<file path="src/rtl/lsu_mem_ctrl.sv">
// rtl/lsu_mem_ctrl.sv - single-request load/store controller in front of the byte-addressed data ram
// Optional LSU_MISALIGN_TRAP_EN rejects accesses whose address is not a multiple of the access size.
`ifndef XLEN
`define XLEN 64
`endif

module lsu_mem_ctrl #(
  parameter int         XLEN      = `XLEN,
  parameter logic [9:0] ADDR_MASK = 10'h3FF
) (
  input  logic            clk,
  input  logic            rst,
  input  logic            req_valid_i,
  output logic            req_ready_o,
  input  logic            req_we_i,
  input  logic [2:0]      req_funct3_i,
  input  logic [XLEN-1:0] req_addr_i,
  input  logic [XLEN-1:0] req_wdata_i,
  output logic            resp_valid_o,
  input  logic            resp_ready_i,
  output logic [XLEN-1:0] resp_rdata_o,
  output logic            resp_err_o,
  output logic [XLEN-1:0] ram_addr_o,
  output logic            ram_ren_o,
  output logic            ram_wen_o,
  output logic [7:0]      ram_byte_en_o,
  output logic [XLEN-1:0] ram_wdata_o,
  input  logic [XLEN-1:0] ram_rdata_i
);

  typedef enum logic [1:0] {IDLE, ACCESS, RESP} state_t;

  state_t          state_q, state_d;
  logic            we_q;
  logic [2:0]      funct3_q;
  logic [XLEN-1:0] addr_q, wdata_q, rdata_q, load_ext;
  logic            err_q, reject, access;
  logic [7:0]      size_mask;

  always_comb begin
    reject = req_we_i ? req_funct3_i[2] : (req_funct3_i == 3'b111);
`ifdef LSU_MISALIGN_TRAP_EN
    case (req_funct3_i[1:0])
      2'b01:   if (req_addr_i[0])      reject = 1'b1;
      2'b10:   if (|req_addr_i[1:0])   reject = 1'b1;
      2'b11:   if (|req_addr_i[2:0])   reject = 1'b1;
      default: ;
    endcase
`endif
  end

  always_comb begin
    case (funct3_q[1:0])
      2'b00:   size_mask = 8'h01;
      2'b01:   size_mask = 8'h03;
      2'b10:   size_mask = 8'h0F;
      default: size_mask = 8'hFF;
    endcase
  end

  always_comb begin
    case (funct3_q)
      3'b000:  load_ext = {{(XLEN-8){ram_rdata_i[7]}},   ram_rdata_i[7:0]};
      3'b001:  load_ext = {{(XLEN-16){ram_rdata_i[15]}}, ram_rdata_i[15:0]};
      3'b010:  load_ext = {{(XLEN-32){ram_rdata_i[31]}}, ram_rdata_i[31:0]};
      3'b100:  load_ext = {{(XLEN-8){1'b0}},  ram_rdata_i[7:0]};
      3'b101:  load_ext = {{(XLEN-16){1'b0}}, ram_rdata_i[15:0]};
      3'b110:  load_ext = {{(XLEN-32){1'b0}}, ram_rdata_i[31:0]};
      default: load_ext = ram_rdata_i;
    endcase
  end

  always_comb begin
    state_d = state_q;
    case (state_q)
      IDLE:    if (req_valid_i) state_d = reject ? RESP : ACCESS;
      ACCESS:  state_d = RESP;
      RESP:    if (resp_ready_i) state_d = IDLE;
      default: state_d = IDLE;
    endcase
  end

  always_ff @(posedge clk) begin
    if (rst) begin
      state_q  <= IDLE;
      we_q     <= 1'b0;
      funct3_q <= 3'b000;
      addr_q   <= '0;
      wdata_q  <= '0;
      rdata_q  <= '0;
      err_q    <= 1'b0;
    end else begin
      state_q <= state_d;
      if (state_q == IDLE && req_valid_i) begin
        we_q     <= req_we_i;
        funct3_q <= req_funct3_i;
        addr_q   <= req_addr_i;
        wdata_q  <= req_wdata_i;
        rdata_q  <= '0;
        err_q    <= reject;
      end else if (state_q == ACCESS && !we_q) begin
        rdata_q <= load_ext;
      end
    end
  end

  // Reset in the access cycle suppresses the strobes so a pending store never commits.
  assign access        = (state_q == ACCESS) && !rst;
  assign ram_addr_o    = access ? (addr_q & XLEN'(ADDR_MASK)) : '0;
  assign ram_ren_o     = access && !we_q;
  assign ram_wen_o     = access && we_q;
  assign ram_byte_en_o = (access && we_q) ? size_mask : 8'h00;
  assign ram_wdata_o   = (access && we_q) ? wdata_q : '0;

  assign req_ready_o   = (state_q == IDLE);
  assign resp_valid_o  = (state_q == RESP);
  assign resp_rdata_o  = (state_q == RESP) ? rdata_q : '0;
  assign resp_err_o    = (state_q == RESP) && err_q;

endmodule
</file>
<file path="config.mk">
export PLATFORM = asap7
export DESIGN_NAME = lsu_mem_ctrl
export DESIGN_NICKNAME = d
export VERILOG_FILES = /design/src/rtl/lsu_mem_ctrl.sv
export SDC_FILE = /design/constraint.sdc
export NUM_CORES = 1
export LEC_CHECK = 0
export BUFFER_PORTS_ARGS = -buffer_cell BUFx2_ASAP7_75t_R
export CORE_MARGIN = 1.5
export CORE_UTILIZATION = 52
export CORNER = TC
export DETAILED_ROUTE_END_ITERATION = 10
export PLACE_DENSITY = 0.91
export SLEW_MARGIN = 10
export SYNTH_ARGS = -nofsm -noshare
export SYNTH_HDL_FRONTEND = slang
export SYNTH_SLANG_ARGS = --single-unit
</file>
<file path="constraint.sdc">
# times in ps, capacitances in fF
create_clock -name clk -period 870 [get_ports clk]
set_input_delay 174 -clock clk [delete_from_list [all_inputs] [get_ports clk]]
set_output_delay 174 -clock clk [all_outputs]
set_load 2 [all_outputs]
</file>
==> results.sh, run 1 <==
export IMPL_antenna_left=0
export IMPL_layout_drive_gt1_share_pct=44.03
export IMPL_num_vias=7887
export IMPL_syn_area_um2=103.7
export IMPL_clk_pin_slew_ps=18
export IMPL_async_flop_share_pct=0
export IMPL_stdcell_area_um2=128.5
export IMPL_row_count=51
export IMPL_cts_tree="done"
export IMPL_synth_ff_type="DFFHQNx1"
export IMPL_clock_skew_final_ps=5.086
export IMPL_crit_reg2reg_launch="state_q[0]"
export IMPL_num_io_pins=405
export IMPL_clock_sinks=145
export IMPL_crit_fanout=44
export IMPL_cellPowerDensity_nw_per_um2=3931
export IMPL_num_fill_cells=968
export IMPL_clockBufferDepth=2
export IMPL_finalCritPeriodShare_pct=75.76
export IMPL_first_global_vias=7455
export IMPL_final_max_slew_viol_count=0
export IMPL_drt_vias_per_instance=6.667
export IMPL_cts_hold_fix_buffers=0
export IMPL_reg2reg_to="err_q"
export IMPL_hold_depth=2
export IMPL_die_area_um2=293.1
export IMPL_path_cells="BUFx3, NAND2x1, BUFx6f, NOR2x1, BUFx2"
export IMPL_syn_instance_count=816
export IMPL_design_power_total_w=0.0005053
export IMPL_crit_slowest_cell="NAND2x1"
export IMPL_cp_arrival_ps=485
export IMPL_insertion_delay_ps=83
export IMPL_diodes=0
export IMPL_die_w_um=17.12
export IMPL_max_freq_mhz=1517
export IMPL_hp_start="wdata_q[53]"
export IMPL_cts_root_buf="BUFx4"
export IMPL_wl_per_cell_um=2.210
export IMPL_ys_seq_area_share_pct=40.79
export IMPL_syn_area_per_cell_um2=0.1270
export IMPL_final_cell_mix="296 x BUFx2, 145 x DFFHQNx1, 90 x INVx1"
export IMPL_post_place_ws_ps=250.2
export IMPL_start_util_pct=53.41
export IMPL_final_common_cell="BUFx2"
export IMPL_dr_pass1_iters=4
export IMPL_grt_pass1_wl_um=3988
export IMPL_h_tree_depth=4
export IMPL_drtIter0Drc=136
export IMPL_port_buffers=296
export IMPL_globalRouteOverflowTotal=0
export IMPL_worst_pin_slew_ps=235.5
export IMPL_core_um2=194.1
export IMPL_worstPathRequired_ps=696
export IMPL_drt_wl_total_um=2615
export IMPL_max_slew_margin_rel_pct=26.42
export IMPL_gp_congestion=0.5731
export IMPL_yosysWarnings=1
export IMPL_reg2reg_depth=6
export IMPL_cts_setup_buffers=0
export IMPL_crit_type="register to output pin"
export IMPL_worst_slack_ps=210.9
export IMPL_synth_cell_types=24
export IMPL_drv_cap=0
export IMPL_ir_worst_vdd_mv=1.503
export IMPL_track_usage_pct=10.51
export IMPL_cp_num_buf_inv=3
export IMPL_nNetsFinal=1268
export IMPL_status="finished clean"
export IMPL_critical_path_top_delay_family="buffers and inverters"
export IMPL_die_height_um=17.12
export IMPL_finalHoldViolations=0
export IMPL_setup_violations=0
export IMPL_area_delta_synth_final_pct=23.99
export IMPL_worstSetupStartpointType="register"
export IMPL_hpwlAfterDp_um=1956
export IMPL_setup_tns_ps=0
export IMPL_synth_seq_cells=145
export IMPL_end_kind="output pin"
export IMPL_r2r_setup_slack_ps=390
export IMPL_post_cts_resize_count=0
export IMPL_hold_end="wdata_q[53]"
export IMPL_place_area_um2=121.9
export IMPL_grt_max_degree=84
export IMPL_p_leak_nw=116.0
export IMPL_drc=0
export IMPL_cts_made_buffers=17
export IMPL_cpPeakStageDelay_ps=96
export IMPL_min_period_ps=659.1
export IMPL_utilization_pct=66.23
export IMPL_hp_class="register to register"
export IMPL_rsz0062_at_grt="no"
==> layer usage <==
| metal | wire [µm] | GRT usage (%) | up-vias |
|---|---|---|---|
| M4 | 468 | 7.660 | 202 |
| M7 | 0 | 0 | - |
| M3 | 1054 | 17.46 | 665 |
| M6 | 0 | 0 | 0 |
| M2 | 876 | 21.73 | 3927 |
| M5 | 216 | 5.632 | 0 |
| M1 | - | - | 3093 |
==> report_power, final <==
group / internal (W) / switching [W]
registers: 0.000216 / 0.00000740
clock network: 0.000114 / 0.0000956
logic: 0.0000315 / 0.0000402
total: 0.000362 / 0.000143
==> area by class of cell <==
type                            instances  area, µm²  area share, %
Multi-Input combinational cell        455      47.97          37.32
Sequential cell                       145      42.28          32.89
Timing Repair Buffer                  303      22.25          17.31
Clock buffer                           19      4.243          3.301
Inverter                               92      4.053          3.153
Tap cell                              102      2.974          2.314
Clock inverter                         13      2.406          1.872
Tie cell                               54      2.362          1.838
==> worst max path at each step <==
stage	slack (ps)	from	to	cells after the start
2_1_floorplan	359	rst	ram_byte_en_o[5]	6
3_3_place_gp	252	rst	ram_wdata_o[28]	6
3_5_place_dp	250	rst	ram_wdata_o[28]	6
4_1_cts	220	state_q[0]	resp_rdata_o[7]	5
5_1_grt	191	state_q[0]	resp_rdata_o[21]	5
6_report	211	state_q[0]	resp_rdata_o[63]	5
==> cell families (layout without fill, tap and decap cells) <==
kind of cell | after synthesis | count (layout) | share of synthesized area (%)
buf+inv | 215 | 427 | 12.90
other cells | 1 | 54 | 0.04219
compound gates | 238 | 238 | 27.68
flops | 145 | 145 | 40.79
simple gates | 217 | 217 | 18.59
==> state kept, by name, summed over array words and instances (netlist names) <==
name / cells
we_q: 1
err_q: 1
wdata_q: 64
state_q: 2
addr_q: 10
rdata_q: 64
funct3_q: 3
==> stage by stage <==
step	hold slack, ps	instances
2_1_floorplan	61.87	869
3_3_place_gp	63.03	1151
3_5_place_dp	63.10	1151
4_1_cts	63.51	1183
5_1_grt	64.67	1183
6_report	63.42	1183
==> worst min-delay path: stages (launching register included) <==
cell and delay (ps):
DFFHQNx1 49, INVx1 10, AO22x1 19
==> synthesized netlist by cell type (2+ instances only) <==
library cell | number | share of area (%)
AND2x2 | 70 | 5.9
AND3x1 | 10 | 0.84
AND4x1 | 2 | 0.20
AO21x1 | 59 | 5.0
AO22x1 | 78 | 9.9
AOI211x1 | 32 | 5.4
AOI21x1 | 2 | 0.23
BUFx2 | 111 | 7.8
BUFx3 | 9 | 0.76
BUFx6f | 3 | 0.42
DFFHQNx1 | 145 | 41
INVx1 | 90 | 3.8
INVx2 | 2 | 0.11
NAND2x1 | 60 | 5.1
NOR2x1 | 70 | 5.9
OA211x2 | 33 | 3.7
OA21x2 | 32 | 3.2
OR3x1 | 2 | 0.17
No activity file was read; power rests on OpenSTA's default activity.
==> run 2, diff against run 1 <==
Settings changed: CORE_UTILIZATION 52 to 43, PLACE_DENSITY 0.91 to 0.81.
Clock period 870 ps to 530 ps, I/O delays scaled along.
==> results.sh, run 2 (synthesis gave the netlist of run 1 again) <==
export IMPL_status="finished clean"
export IMPL_min_period_ps=498.9
export IMPL_hp_class="primary input to register"
export IMPL_p_leak_nw=116.4
export IMPL_clock_skew_final_ps=5.152
export IMPL_clockBufferDepth=2
export IMPL_layout_drive_gt1_share_pct=44.33
export IMPL_drv_cap=0
export IMPL_worstSetupStartpointType="register"
export IMPL_antenna_left=0
export IMPL_final_cells=1199
export IMPL_die_area_um2=343.2
export IMPL_globalRouteOverflowTotal=0
export IMPL_port_buffers=296
export IMPL_place_area_um2=122.7
export IMPL_core_um2=238.5
export IMPL_clock_sinks=145
export IMPL_final_max_slew_viol_count=0
export IMPL_cp_num_buf_inv=3
export IMPL_num_vias=7774
export IMPL_max_freq_mhz=2004
export IMPL_final_cell_mix="296 x BUFx2, 145 x DFFHQNx1, 90 x INVx1"
export IMPL_cellPowerDensity_nw_per_um2=6287
export IMPL_holdWs_ps=37.54
export IMPL_track_usage_pct=9.160
export IMPL_die_w_um=18.53
export IMPL_die_height_um=18.53
export IMPL_ir_worst_vdd_mv=2.019
export IMPL_gp_congestion=0.5629
export IMPL_insertion_delay_ps=84
export IMPL_stdcell_area_um2=129.2
export IMPL_dr_pass1_iters=4
export IMPL_area_delta_synth_final_pct=24.67
export IMPL_finalHoldViolations=0
export IMPL_first_global_vias=7510
export IMPL_nNetsFinal=1272
export IMPL_regArea_um2=42.28
export IMPL_cts_hold_fix_buffers=0
export IMPL_setup_tns_ps=0
export IMPL_clk_pin_slew_ps=17
export IMPL_path_cells="INVx2, OR3x1, NOR2x2, BUFx10, AND2x2, BUFx2"
export IMPL_crit_fanout=57
export IMPL_start_util_pct=43.46
export IMPL_end_kind="output pin"
export IMPL_drtIter0Drc=208
export IMPL_rsz0062_at_grt="no"
export IMPL_cts_setup_buffers=0
export IMPL_dp_cells=1167
export IMPL_max_slew_margin_rel_pct=37.03
export IMPL_top_regs="rdata_q x64, wdata_q x64, addr_q x10"
export IMPL_hpwlAfterDp_um=1984
export IMPL_r2r_setup_slack_ps=144
export IMPL_crit_type="register to output pin"
export IMPL_drt_wl_total_um=2669
export IMPL_final_common_cell="BUFx2"
export IMPL_setup_violations=0
export IMPL_h_tree_depth=4
export IMPL_post_cts_resize_count=0
export IMPL_worst_pin_slew_ps=201.5
export IMPL_row_count=57
export IMPL_grt_pass1_wl_um=3990
export IMPL_cts_made_buffers=17
export IMPL_grt_max_degree=81
export IMPL_diodes=0
export IMPL_cp_arrival_ps=393
export IMPL_multi_input_area_um2=48.03
export IMPL_drt_vias_per_instance=6.484
export IMPL_num_io_pins=405
export IMPL_cpPeakStageDelay_ps=76
export IMPL_cts_root_buf="BUFx4"
export IMPL_finalCritPeriodShare_pct=94.13
export IMPL_critical_path_top_delay_family="simple AND/OR/NAND/NOR gates"
export IMPL_drc=0
export IMPL_worstPathRequired_ps=424
export IMPL_wl_per_cell_um=2.226
export IMPL_cts_tree="done"
export IMPL_num_fill_cells=1246
export IMPL_crit_slowest_cell="DFFHQNx1"
==> run 2: cell count changes in the layout (fill, tap and decap cells not counted), sizes merged <==
cell	before	now
BUF	322	326
CKINVDC	4	5
INV	101	100
==> run 2: worst register-to-register path, stage delays in order (launching register included) <==
cell      delay, ps
DFFHQNx1         54
BUFx3            63
OR2x2            99
NOR3x2          107
AOI211x1         41
==> run 2: where the power goes <==
| group | switching (W) | internal (W) | leakage, nW |
|---|---|---|---|
| Sequential | 0.0000116 | 0.000355 | 32.3 |
| Combinational | 0.0000668 | 0.0000522 | 76.3 |
| Clock | 0.000152 | 0.000175 | 7.80 |
| Total | 0.000230 | 0.000582 | 116 |
==> run 2: area by class of cell <==
class	count	area share, %
clock buffers	19	3.102
clock inverters	13	1.907
inverters	92	3.136
multi-input cells	455	37.16
flip-flops and latches	145	32.72
well taps	114	2.572
tie cells	54	1.828
repair buffers	307	17.58
==> run 2: worst paths after layout <==
| check | from | to | cells after the start |
|---|---|---|---|
| setup reg to reg | state_q[0] | rdata_q[48] | 4 |
| setup / recovery | state_q[1] | ram_byte_en_o[3] | 6 |
| hold / removal | req_funct3_i[2] | state_q[0] | 2 |
| hold reg to reg | wdata_q[63] | wdata_q[63] | 2 |
==> run 2: routing by layer <==
layer / global-route usage (%) / routed length (µm)
M7: 0 / 0
M6: 0 / 0
M5: 4.669 / 226
M4: 7.478 / 480
M3: 14.95 / 1035
M2: 18.74 / 926
==> run 2: per-stage QoR <==
step                utilization (%)   power, W  setup slack [ps]
floorplan                         -  0.0004767             154.7
global placement              51.45  0.0004953             96.43
detailed placement            51.45  0.0004970             95.01
CTS                           54.16  0.0008179             13.90
global route                  54.18  0.0008355             11.07
finish                        54.18  0.0008125             31.12
